File: src/rtl/torpedo_pkg.sv
// Shared types and constants for the torpedo launch controller and its slots.
package torpedo_pkg;

   localparam int TRIG_W      = 18;
   localparam int XY_FRACTION = 7;

   typedef enum logic [2:0] {
      IDLE     = 3'd0,
      TRIG     = 3'd1,
      LAUNCH   = 3'd2,
      COOLDOWN = 3'd3,
      WAIT_REL = 3'd4
   } sched_state_t;

endpackage

File: src/rtl/frame_debounce.sv
// Frame-gated button debounce: the level rises only if the button stayed high
// for a whole frame; press is the registered rising edge of that level.
module frame_debounce (
   input  logic clk,
   input  logic resetN,
   input  logic vsync,
   input  logic btn,
   output logic deb,
   output logic press
);

   logic test;
   logic deb_d1;

   always_ff @(posedge clk or negedge resetN) begin
      if (!resetN) begin
         test   <= 1'b0;
         deb    <= 1'b0;
         deb_d1 <= 1'b0;
      end else begin
         deb_d1 <= deb;
         if (vsync) begin
            deb  <= test;
            test <= 1'b1;
         end else begin
            test <= test & btn;
         end
      end
   end

   assign press = deb & ~deb_d1;

endmodule

File: src/rtl/torpedo_launch_sched.sv
// Central torpedo launch scheduler: debounced fire, trig ROM fetch, lowest free
// slot launch. Define TORPEDO_AUTOFIRE_EN for repeat fire while fire is held.
module torpedo_launch_sched
   import torpedo_pkg::*;
#(
   parameter int WIDTH           = 640,
   parameter int HEIGHT          = 480,
   parameter int TORPEDOS        = 4,
   parameter int ANGLES          = 360,
   parameter int TRIG_LAT        = 2,
   parameter int COOLDOWN_FRAMES = 8,
   localparam int X_W = $clog2(WIDTH),
   localparam int Y_W = $clog2(HEIGHT),
   localparam int A_W = $clog2(ANGLES)
) (
   input  logic                     clk,
   input  logic                     resetN,
   input  logic                     vsync,
   input  logic                     fire,
   input  logic [A_W-1:0]           ship_angle,
   input  logic [X_W-1:0]           ship_x,
   input  logic [Y_W-1:0]           ship_y,
   input  logic [TORPEDOS-1:0]      slot_busy,
   output logic [A_W-1:0]           trig_addr,
   input  logic signed [TRIG_W-1:0] trig_sin,
   input  logic signed [TRIG_W-1:0] trig_cos,
   output logic [TORPEDOS-1:0]      launch,
   output logic signed [TRIG_W-1:0] launch_sin,
   output logic signed [TRIG_W-1:0] launch_cos,
   output logic [X_W-1:0]           launch_x,
   output logic [Y_W-1:0]           launch_y,
   output logic                     fire_denied,
   output logic                     fire_deb_out
);

   localparam int LAT_W = $clog2(TRIG_LAT + 1);
   localparam int CD_W  = (COOLDOWN_FRAMES > 0) ? $clog2(COOLDOWN_FRAMES + 1) : 1;

   sched_state_t        state;
   logic [LAT_W-1:0]    lat_cnt;
   logic [CD_W-1:0]     cd_cnt;
   logic                fire_deb;
   logic                press;
   logic                start;
   logic [TORPEDOS-1:0] sel;
   logic                any_free;

   frame_debounce u_fire_deb (
      .clk    (clk),
      .resetN (resetN),
      .vsync  (vsync),
      .btn    (fire),
      .deb    (fire_deb),
      .press  (press)
   );

   assign fire_deb_out = fire_deb;

`ifdef TORPEDO_AUTOFIRE_EN
   // A held button re-arms from IDLE without a fresh rising edge.
   assign start = press | fire_deb;
`else
   assign start = press;
`endif

   // Lowest-index free slot; slot_busy is used live so a slot freed this cycle counts.
   always_comb begin
      sel      = '0;
      any_free = 1'b0;
      for (int unsigned i = 0; i < TORPEDOS; i++) begin
         if (!slot_busy[i] && !any_free) begin
            sel[i]   = 1'b1;
            any_free = 1'b1;
         end
      end
   end

   assign launch      = (state == LAUNCH) ? sel : '0;
   assign fire_denied = (state == LAUNCH) && !any_free;

   always_ff @(posedge clk or negedge resetN) begin
      if (!resetN) begin
         state      <= IDLE;
         lat_cnt    <= '0;
         cd_cnt     <= '0;
         trig_addr  <= '0;
         launch_x   <= '0;
         launch_y   <= '0;
         launch_sin <= '0;
         launch_cos <= '0;
      end else begin
         case (state)
            IDLE: begin
               if (start) begin
                  trig_addr <= ship_angle;
                  launch_x  <= ship_x;
                  launch_y  <= ship_y;
                  lat_cnt   <= LAT_W'(TRIG_LAT);
                  state     <= TRIG;
               end
            end
            TRIG: begin
               if (lat_cnt == '0) begin
                  launch_sin <= trig_sin;
                  launch_cos <= trig_cos;
                  state      <= LAUNCH;
               end else begin
                  lat_cnt <= lat_cnt - LAT_W'(1);
               end
            end
            LAUNCH: begin
               if (any_free) begin
                  cd_cnt <= CD_W'(COOLDOWN_FRAMES);
                  state  <= COOLDOWN;
               end else begin
                  state <= WAIT_REL;
               end
            end
            COOLDOWN: begin
               if (cd_cnt == '0) begin
`ifdef TORPEDO_AUTOFIRE_EN
                  state <= fire_deb ? IDLE : WAIT_REL;
`else
                  state <= WAIT_REL;
`endif
               end else if (vsync) begin
                  cd_cnt <= cd_cnt - CD_W'(1);
               end
            end
            WAIT_REL: begin
               if (!fire_deb) state <= IDLE;
            end
            default: state <= IDLE;
         endcase
      end
   end

endmodule
File: config.mk
export PLATFORM = asap7
export DESIGN_NAME = torpedo_launch_sched
export DESIGN_NICKNAME = d
export VERILOG_FILES = /design/src/rtl/torpedo_pkg.sv /design/src/rtl/frame_debounce.sv /design/src/rtl/torpedo_launch_sched.sv
export SDC_FILE = /design/constraint.sdc
export NUM_CORES = 1
export LEC_CHECK = 0
export BUFFER_PORTS_ARGS = -buffer_cell BUFx2_ASAP7_75t_R
export CORE_MARGIN = 1.5
export CORE_UTILIZATION = 51
export CORNER = BC
export CTS_CLUSTER_DIAMETER = 8
export DETAILED_ROUTE_END_ITERATION = 10
export HOLD_SLACK_MARGIN = 5.0
export PLACE_DENSITY = 0.81
export SLEW_MARGIN = 20
export SYNTH_ARGS = -nofsm -noshare
export SYNTH_HDL_FRONTEND = slang
export SYNTH_SLANG_ARGS = --single-unit
export TNS_END_PERCENT = 10
File: constraint.sdc
# times in ps, capacitances in fF
create_clock -name clk -period 190 [get_ports clk]
set_input_delay 28.5 -clock clk [delete_from_list [all_inputs] [get_ports clk]]
set_output_delay 28.5 -clock clk [all_outputs]
set_load 1 [all_outputs]
[After elaboration in Yosys (flattened, before gate mapping)]
Cells that the tools add are included.
Word-level totals
  output and inout bits: 70
  flip-flop bits (word level): 76
Cells by class
  mux-type cells: 22
  reduce and logical (&&, ||, !) cells: 20
  bitwise operators: 3
  equality and inequality tests: 12
  add/subtract/negate cells: 2
Operators by type and width (number)
  two-way mux 4 bit: 4
  != test 2 bit, second input constant: 8
  two-way mux 3 bit: 5
  one-hot mux 3 bit (5 select lines): 1
  two-way mux 1 bit: 8
  one-hot mux 4 bit (2 select lines): 1
  AND reduction 4 bit: 2
  equality test 3 x 2 -> 1 bit, second input constant: 2
  zero test 1 bit: 6
  logical AND 1 bit: 4
  zero test 4 bit: 1
  two-way mux 2 bit: 2
  one-hot mux 2 bit (2 select lines): 1
  AND reduction 2 bit: 2
  nonzero test 2 bit: 2
  subtractor 4 x 1 -> 4 bit, second input constant: 1
  equality test 3 x 1 -> 1 bit, second input constant: 1
  equality test 3 bit, second input constant: 1
  zero test 3 bit: 1
  AND reduction 3 bit: 1
  bitwise AND 1 bit: 2
  zero test 2 bit: 1
  subtractor 2 x 1 -> 2 bit, second input constant: 1
  inverter 1 bit: 1

[Logic depth before layout (Yosys ltp)]
Gate-level depths: netlist of run 1.
  word-level depth: 11
  gate-level depth with buffers: 7

[Modules after synthesis]
Synthesis of run 1 repeated with hierarchy kept, for this count alone.
Unflattened totals
  cells, all modules: 348
  area, all modules: 51.278 µm²
By module, submodules not included
  torpedo_launch_sched: cells an instance 338, area an instance 49.601 µm², seq. area each 27.673 µm², instances 1
  frame_debounce: cells an instance 10, area an instance 1.677 µm², seq. area each 1.137 µm², instances 1

[Least setup slack after synthesis of run 1]
OpenSTA, ideal clock, no wires.
  kind: reg2reg
  start: register state[2]
  end: register launch_cos[0]
  setup slack: 18.4 ps
  arrival time: 157.0 ps
  cell stages (with the launch flop): 8
  period minus slack after synthesis: 171.6 ps
  required time: 175.4 ps
  setup time: 14.6 ps
  path through: DFFASRHQNx1 BUFx6f INVx4 OR5x1 BUFx6f BUFx6f NAND2x1 OA21x2
Between the ends
  word-level cells in the longest chain between the ends: 2
Ends and longest elaborated chain
  start, declared: line torpedo_launch_sched.sv:39  | sched_state_t state;
  start signal, assigned: line torpedo_launch_sched.sv:83  | state <= IDLE;
  start signal, assigned: line torpedo_launch_sched.sv:99  | state <= TRIG;
  start signal, assigned: line torpedo_launch_sched.sv:106  | state <= LAUNCH;
  equality test 3 x 1 -> 1 bit: line torpedo_launch_sched.sv:92  | case (state)
  AND reduction 2 bit (no source line)
  end signal, assigned: line torpedo_launch_sched.sv:105  | launch_cos <= trig_cos;
  end, declared: line torpedo_launch_sched.sv:29  | output logic signed [TRIG_W-1:0] launch_cos,
Every way passes these cells.
A chain may end at the register's enable or synchronous reset.

[Worst setup path in the final report of run 1]
  start: register state[0]
  end: output launch[3]
Between the ends
  word-level cells in the longest chain between the ends: 2
Ends and longest elaborated chain
  equality test 3 x 2 -> 1 bit: line torpedo_launch_sched.sv:78  | assign launch = (state == LAUNCH) ? sel : '0;
  two-way mux 4 bit: line torpedo_launch_sched.sv:78
  end, declared: line torpedo_launch_sched.sv:27  | output logic [TORPEDOS-1:0] launch,
Every way passes these cells.

==> results.cfg, run 1 <==
[run]
maxCapViolCount = 0

[clocking]
clk_latency_ps = 46
root_buffer = BUFx2
tritoncts = done
cts.sink_count = 76
cts_max_level = 3
cts_buffers = 9
clk_pin_slew_ps = 28
clk_path_buf_depth = 2

[power]
ir_worst_vdd_mv = 15.36
swShare_pct = 37.06
powerDensity_mw_per_mm2 = 40400
power_frac_clock_pct = 9.9
internal_power_uw = 1996
p_leak_uw = 0.03805
power.switching_uw = 1175
power_frac_seq_pct = 38.6
combPwrFrac_pct = 51.5

[sta]
setup_viol = 33
finClkSkew_ps = 3.661
timing.final.crit_share_pct = 113.5
fin_ws_ps = -25.61
maxSlewHeadroom_pct = 61.17
worst_pin_slew_ps = 124.3
fmax_mhz = 4638
setup-tns-final_ps = -153.0
fin_crit_ps = 215.6
whs_ps = 6.564
final_hold_viol_count = 0
rsz0062_at_grt = true
maxSlewViolCount = 0

[critical_path]
worst-setup-path-type = register to output port
reg2reg_to = launch_cos[1]
cpPeakStageDelay_ps = 50
rr_worst_depth = 6
crit_family = simple AND/OR/NAND/NOR gates
cp_max_fo = 3
path_depth = 6
startpoint = state[0]
crit_path_end = launch[3]
reg2reg_slack_ps = -5
endpoint_kind = output port
cp.required_ps = 162
crit_arrival_ps = 187
crit_chain = BUFx3 > NAND2x2 > NOR2x1 > AND3x1 > AND3x1 > BUFx3
rr_startpoint = state[2]
cp.buffers_inverters = 2
start_kind = register
slowest_stage = DFFASRHQNx1

[layout]
drive_above_1_share_pct = 50.21
syn_to_final_growth_pct = 51.82
utilization_pct = 80.42
fillers = 411
antenna_cells = 0
fin_nets = 790

[logic_synthesis]
synth_most_common_cell = INVx1
synth_area_leaders = DFFASRHQNx1 (56%), OA21x2 (8.1%), NAND2x1 (7.3%)
synth_async_sr_flop_share_pct = 100.0
yosysSeqAreaShare_pct = 55.71
ys.flop_type = DFFASRHQNx1
avgSynthCellArea_um2 = 0.1453
synth_area_um2 = 51.72
synth_top_area_cell = DFFASRHQNx1
synthCells = 356
ys_ff_latch = 76
synth_top_cell_area_share_pct = 55.71
ys_top_cells_by_count = INVx1 (81), DFFASRHQNx1 (76), NAND2x1 (43), OA21x2 (41)
synth_warnings = 1
ys_types = 30

[outcome]
violations = setup timing
status = finished, violations left

[route]
wl_um = 1382
dr_wl_m3_um = 679
drc_errors = 0
firstDrtPassIters = 4
wl_per_cell_um = 1.738
ant_nets = 0
routed-wl-m4_um = 160
m2Wirelength_um = 449
vias = 4611
post_drt_via_cell_ratio = 5.800
drt-initial-drc-count = 110

[floorplanning]
fp.dieH_um = 13.07
rows = 36
core_um2 = 97.63
die_area_um2 = 170.8
ios = 142
start_util_pct = 52.97
die_w_um = 13.07

[grt]
grt_pass1_vias = 4495
grt_pass1_wl_um = 2168
grt-ovfl-total = 0
grt_max_degree = 64
grt_usage_pct = 9.862

[place]
dp_hpwl_um = 910
io_buffers = 141
place_congestion = 0.5398
pre_cts_ws_ps = 4.195

[hold_path]
min_path_type = input port to register
[registers in the layout (all words and copies together), names as in the netlist, 2 cells and up]
name / cells
launch_cos: 18
launch_sin: 18
launch_x: 10
launch_y: 9
trig_addr: 9
cd_cnt: 4
state: 3
lat_cnt: 2
[repair_timing]
action | CTS | global route
setup buffers | 4 | 3
pin swaps | 4 | 3
hold buffers | 118 | 9
endpoints found under the hold margin | 78 | 10
endpoints found under the setup margin | 5 | 40
resized for setup | 5 | 2
[power groups by stage]
stage | sequential [uW] | clock, uW | combinational, uW
after floorplan | 1220 | 0 | 1090
after CTS | 1220 | 320 | 1600
after detailed placement | 1240 | 0 | 1520
after global placement | 1230 | 0 | 1490
final | 1220 | 314 | 1630
after global routing | 1240 | 334 | 1710
[cells by family after synthesis]
logic type      synth area share, %
buf+inv                       11.11
simple gates                  16.72
compound gates                16.38
flops                         55.71
other cells                 0.08458
[final cells by class]
type,instances,area (um2),area share (%)
multi-input combinational,179,17.20,21.91
clock buffer,11,0.8019,1.021
clock inverter,5,0.4374,0.5571
tap,72,2.100,2.674
timing repair buffer,293,22.15,28.21
tie,76,3.324,4.234
sequential,76,28.81,36.69
inverter,83,3.689,4.698
[metrics by stage]
stage / area, um2 / instances / power, uW
3_3_place_gp: 67.26 / 645 / 2722
5_1_grt: 78.51 / 795 / 3286
3_5_place_dp: 67.26 / 645 / 2752
6_report: 78.51 / 795 / 3172
4_1_cts: 77.57 / 783 / 3139
2_1_floorplan: 55.00 / 431 / 2317
[worst reg2reg max path: cells and delay by family, from the launching register on]
family                 cells  stage delay [ps]
buffers and inverters      3               48
AND/OR/NAND/NOR            2               71
AO/OA/AOI/OAI              1               17
flip-flops                 1               47
[how the worst min path moves through the flow]
| stage | cells after the start | startpoint | slack, ps | to |
|---|---|---|---|---|
| floorplan | 0 | resetN | 12 | cd_cnt[0] |
| global placement | 1 | resetN | 33 | launch_cos[10] |
| detailed placement | 1 | resetN | 34 | launch_cos[10] |
| CTS | 3 | trig_sin[10] | 5 | launch_sin[10] |
| global route | 3 | trig_cos[17] | 5 | launch_cos[17] |
| finish | 3 | trig_cos[17] | 7 | launch_cos[17] |
[cells in the final DEF (no fill, tap or decap)]
master	instances
INVx1	81
OA21x2	41
AND4x1	1
AND3x1	6
AND2x2	2
OR4x1	2
AND4x2	1
INVx2	1
AO32x2	1
INVx5	1
AND5x1	1
AOI221x1	1
AO21x1	28
AOI21x1	4
OR3x1	5
OAI21x1	3
OR5x1	4
OR2x2	2
NAND2x1	42
AOI22x1	1
TIEHIx1	76
NAND2x2	1
INVx4	4
OR5x2	1
BUFx6f	6
OA211x2	2
BUFx2	274
INVx3	1
DFFASRHQNx1	76
BUFx3	24
OAI22x1	1
NOR2x1	28
AO222x2	1
[per-layer routing]
layer  share of wire, %  GRT usage [%]  vias up
M4                   12          3.152       89
M1                    -              -     1749
M6                    0              0        0
M3                   49          20.19      362
M7                    0              0        -
M5                  6.7          3.899        0
M2                   32          21.06     2411
(Power assumes the default switching activity.)
==> inputs of run 2 (changes only) <==
Clock period 190 ps to 230 ps, I/O delays scaled along.
==> run 2 against run 1 <==
  * Highest routed layer unchanged
  * Register-to-register slack improved by 14 ps
  * The flow now finishes without violations
  * Die area did not move
  * Global-route usage fell by 1.2 points
==> results.cfg, run 2 (synthesis gave the netlist of run 1 again) <==
[outcome]
status = completed

[grt]
grt_usage_pct = 8.664
grt_max_degree = 73
grt_pass1_vias = 3975
grt_pass1_wl_um = 1899
grt-ovfl-total = 0

[route]
ant_nets = 0
drt-initial-drc-count = 146
wl_um = 1220
wl_per_cell_um = 1.690
post_drt_via_cell_ratio = 5.801
firstDrtPassIters = 2
drc_errors = 0
vias = 4188

[power]
combPwrFrac_pct = 48.7
internal_power_uw = 1630
swShare_pct = 36.12
total_power_uw = 2552
power_frac_seq_pct = 40.1
ir_worst_vdd_mv = 11.96
p_leak_uw = 0.03390
power_frac_clock_pct = 11.2
power.switching_uw = 921.7
powerDensity_mw_per_mm2 = 34970

[sta]
fmax_mhz = 4523
finClkSkew_ps = 4.887
maxSlewViolCount = 0
worst_pin_slew_ps = 114.2
timing.final.crit_share_pct = 96.13
setup-tns-final_ps = 0
maxSlewHeadroom_pct = 64.32
setup_viol = 0
fin_crit_ps = 221.1
final_hold_viol_count = 0

[critical_path]
reg2reg_to = launch_sin[15]
worst-setup-path-type = register to output port
rr_worst_depth = 5
endpoint_kind = output port
start_kind = register
rr_startpoint = state[0]
cp_max_fo = 4
crit_arrival_ps = 187
reg2reg_slack_ps = 9
cp.required_ps = 196

[clocking]
clk_latency_ps = 46
clk_pin_slew_ps = 28
clk_path_buf_depth = 2
cts_buffers = 9
cts_max_level = 3
root_buffer = BUFx2
cts.sink_count = 76
tritoncts = done

[floorplanning]
start_util_pct = 52.97
die_area_um2 = 170.8
core_um2 = 97.63
fp.dieH_um = 13.07
rows = 36
die_w_um = 13.07
ios = 142

[layout]
fin_area_um2 = 72.96
largestRegisters = launch_cos: 18 flops, launch_sin: 18 flops, launch_x: 10 flops
mostFrequentLayoutCell = BUFx2
layout_common_cells = BUFx2 (219), INVx1 (81), DFFASRHQNx1 (76), TIEHIx1 (76), NAND2x1 (42)
fin_nets = 718
drive_above_1_share_pct = 44.46
layoutNonFillerInstCount = 722
syn_to_final_growth_pct = 41.08
antenna_cells = 0

[place]
io_buffers = 141
dpl_cell_area_um2 = 65.95
place_congestion = 0.5415
placedCellCount = 632
dp_hpwl_um = 863.6

[hold_path]
min_from = ship_y[1]
min_delay_path_depth = 3
min_path_type = input port to register
hold_end = launch_y[1]

[run]
maxCapViolCount = 0
## run 2: timing repair
item / in CTS / in global routing
gates resized for setup: 1 / 0
endpoints found under the hold margin: 77 / 1
endpoints found under the setup margin: 4 / 2
setup buffers: 3 / 4
pin swaps: 1 / 3
hold buffers: 67 / 1
## run 2: layer usage
layer	global-route usage [%]	wire [um]	vias up
M6	0	0	0
M1	-	-	1604
M4	3.058	145	85
M3	16.45	567	318
M2	19.72	424	2181
M7	0	0	-
M5	3.558	82	0
## run 2: critical path, stage by stage, from the launching register on
cell	delay (ps)
DFFASRHQNx1	46
BUFx3	19
NAND2x2	9
NOR2x1	12
AND3x1	22
AND3x1	19
BUFx2	14
## run 2: how the worst max path moves through the flow
stage	from	end	slack, ps	depth (start not counted)
finish	state[2]	launch[3]	9	6
global route	state[2]	launch[3]	-0.1	6
CTS	state[2]	launch[3]	3	6
detailed placement	state[0]	launch_cos[7]	33	4
global placement	state[0]	launch_sin[4]	37	4
floorplan	state[2]	launch_cos[0]	58	7
## run 2: area by class of cell
type                            instances  area, um2
Clock buffer                           12      1.137
Clock inverter                          3     0.2479
Fill cell                             463      24.67
Inverter                               83      3.689
Multi-Input combinational cell        179      17.19
Sequential cell                        76      28.81
Tap cell                               72      2.100
Tie cell                               76      3.324
Timing Repair Buffer                  221      16.46
## run 2: per-stage QoR
step                setup slack (ps)  hold slack (ps)  utilization (%)
floorplan                      58.40            17.60                -
global placement               36.83            39.07            67.55
detailed placement             33.13            39.17            67.55
CTS                            2.907            5.306            74.30
global route                 -0.1272            6.046            74.73
finish                         8.906            9.116            74.73
## run 2: power groups by stage
stage | sequential [uW] | combinational, uW | clock, uW
6_report | 1020 | 1240 | 286
4_1_cts | 1020 | 1220 | 290
3_3_place_gp | 1040 | 1150 | 0
5_1_grt | 1040 | 1310 | 303
3_5_place_dp | 1040 | 1170 | 0
2_1_floorplan | 1010 | 902 | 0
==> inputs of run 3 (changes only) <==
Settings changed: SYNTH_HIERARCHICAL from default to 1, SYNTH_MINIMUM_KEEP_SIZE from default to 0.
==> run 3 against run 2 <==
  * Wire length shrank 5.8%
  * Maximum frequency grew 1.9%
  * Final cell count shrank 0.55%
  * Non-clock buffer count grew 5
  * Critical path type unchanged
==> results.cfg, run 3 <==
[floorplanning]
rows = 36
start_util_pct = 52.81
core_um2 = 97.10
ios = 142
die_w_um = 13.03
die_area_um2 = 169.7
fp.dieH_um = 13.03

[grt]
grt_pass1_wl_um = 1809
use_m2_pct = 17.56
busiest_layer = M2
gr-usage-m3_pct = 15.99
grt_pass1_vias = 3906
use_m4_pct = 2.859
grt-ovfl-total = 0
grt_usage_pct = 8.269
grt_max_degree = 58

[critical_path]
crit_arrival_ps = 183
cp_max_fo = 4
endpoint_kind = output port
reg2reg_slack_ps = 18
cp.buffers_inverters = 2
crit_chain = INVx1 > AND3x1 > AND5x1 > BUFx2
crit_family = simple AND/OR/NAND/NOR gates
rr_worst_depth = 6
path_depth = 4
cpPeakStageDelay_ps = 46
slowest_stage = DFFASRHQNx1
cp.required_ps = 196
rr_startpoint = state[2]
startpoint = state[1]
worst-setup-path-type = register to output port
start_kind = register

[clocking]
cts_max_level = 3
clk_path_buf_depth = 2
cts.sink_count = 76
root_buffer = BUFx2
tritoncts = done
clk_pin_slew_ps = 26
clk_latency_ps = 47
cts_buffers = 9
cts-resized-gates = 0

[sta]
setup-tns-final_ps = 0
fin_crit_ps = 217.0
fmax_mhz = 4608
setup_viol = 0
rsz0062_at_grt = false
maxSlewViolCount = 0
worst_pin_slew_ps = 100.2
finClkSkew_ps = 4.795
final_hold_viol_count = 0
timing.final.crit_share_pct = 94.36
maxSlewHeadroom_pct = 68.70

[logic_synthesis]
avgSynthCellArea_um2 = 0.1474
ys_ff_latch = 76
ys_top_cells_by_count = DFFASRHQNx1 (76), INVx1 (76), OA21x2 (42), NAND2x1 (40)
synth_area_um2 = 51.28
synthCells = 348
synth_top_area_cell = DFFASRHQNx1
synth_async_sr_flop_share_pct = 100.0
synth_area_leaders = DFFASRHQNx1 (56%), OA21x2 (8.4%), NAND2x1 (6.8%)
ys_types = 24
ys.flop_type = DFFASRHQNx1
synth_top_cell_area_share_pct = 56.18
synth_warnings = 33
yosysSeqAreaShare_pct = 56.18

[power]
power_frac_clock_pct = 10.3
ir_worst_vdd_mv = 12.05
internal_power_uw = 1590
powerDensity_mw_per_mm2 = 34340
combPwrFrac_pct = 48.6
power.switching_uw = 891.0
swShare_pct = 35.92
p_leak_uw = 0.03364
power_frac_seq_pct = 41.1

[place]
place_congestion = 0.5369
dp_hpwl_um = 831.8
io_buffers = 141

[layout]
utilization_pct = 74.40
antenna_cells = 0
fillers = 476
fin_nets = 714
layout_common_cells = BUFx2 (226), INVx1 (76), DFFASRHQNx1 (76), TIEHIx1 (76), OA21x2 (42)
syn_to_final_growth_pct = 40.89
mostFrequentLayoutCell = BUFx2
drive_above_1_share_pct = 45.20
largestRegisters = launch_cos: 18 flops, launch_sin: 18 flops, launch_x: 10 flops

[route]
vias = 4067
drc_errors = 0
post_drt_via_cell_ratio = 5.664
firstDrtPassIters = 4
drt-initial-drc-count = 124
ant_nets = 0
wl_um = 1149
wl_per_cell_um = 1.600

[hold_path]
min_delay_path_depth = 3
min_path_type = input port to register
min_from = ship_y[6]

[outcome]
status = completed

[run]
maxCapViolCount = 0
==> run 3: worst reg2reg max path, stage delays in order (launching register included) <==
cell and delay (ps):
DFFASRHQNx1 59, BUFx3 21, NAND2x2 7, OR4x2 34, BUFx6f 23, NAND2x1 38, OA21x2 18
==> run 3: through the flow <==
step           hold WS [ps]  instances  power [uW]  instance area [um2]  setup WS [ps]
6_report              9.574        718        2481                72.24          12.96
5_1_grt               5.033        718        2576                72.24          4.561
4_1_cts               7.042        710        2474                71.62          3.588
3_5_place_dp          38.95        623        2188                65.13          38.44
3_3_place_gp          37.57        623        2165                65.13          42.47
2_1_floorplan         17.60        422        1909                54.51          54.07
==> run 3: layer usage <==
| metal | vias to the layer above | share of wire (%) | wire, um |
|---|---|---|---|
| M4 | 96 | 11 | 126 |
| M6 | 0 | 0 | 0 |
| M5 | 0 | 8.5 | 98 |
| M3 | 294 | 47 | 537 |
| M7 | - | 0 | 0 |
| M2 | 2097 | 34 | 386 |
| M1 | 1580 | - | - |
==> run 3: logic make-up (layout without fill, tap and decap cells) <==
group           after synthesis  in the layout  synth area share [%]
flops                        76             76                 56.18
compound gates               81             81                 15.52
simple gates                 95             95                 16.80
other cells                   2             76                0.1706
buf+inv                      94            318                 11.32
==> run 3: path summary, 6_finish.rpt <==
path,endpoint
max,launch[3]
min in group asynchronous,cd_cnt[1]
max reg2reg,launch_sin[15]
min,launch_y[6]
min reg2reg,u_fire_deb/deb_d1
max in group asynchronous,launch_sin[16]
==> run 3: power groups by stage <==
stage | sequential [uW] | combinational, uW | clock, uW
2_1_floorplan | 1010 | 897 | 0
4_1_cts | 1020 | 1190 | 261
5_1_grt | 1030 | 1270 | 275
3_3_place_gp | 1040 | 1120 | 0
6_report | 1020 | 1210 | 256
3_5_place_dp | 1050 | 1140 | 0
==> run 3: cell type report <==
type / count / area [um2] / share of cell area (%)
inverters: 77 / 3.412 / 4.723
clock buffers: 11 / 0.9040 / 1.251
flip-flops and latches: 76 / 28.81 / 39.88
tie cells: 76 / 3.324 / 4.601
repair buffers: 226 / 16.80 / 23.25
clock inverters: 4 / 0.3062 / 0.4238
multi-input cells: 176 / 16.59 / 22.97
well taps: 72 / 2.100 / 2.906
==> run 3: what timing repair did <==
item,in CTS,in global routing
setup endpoints to repair,1,1
endpoints found under the hold margin,89,5
hold buffers,70,5
setup buffers,2,3
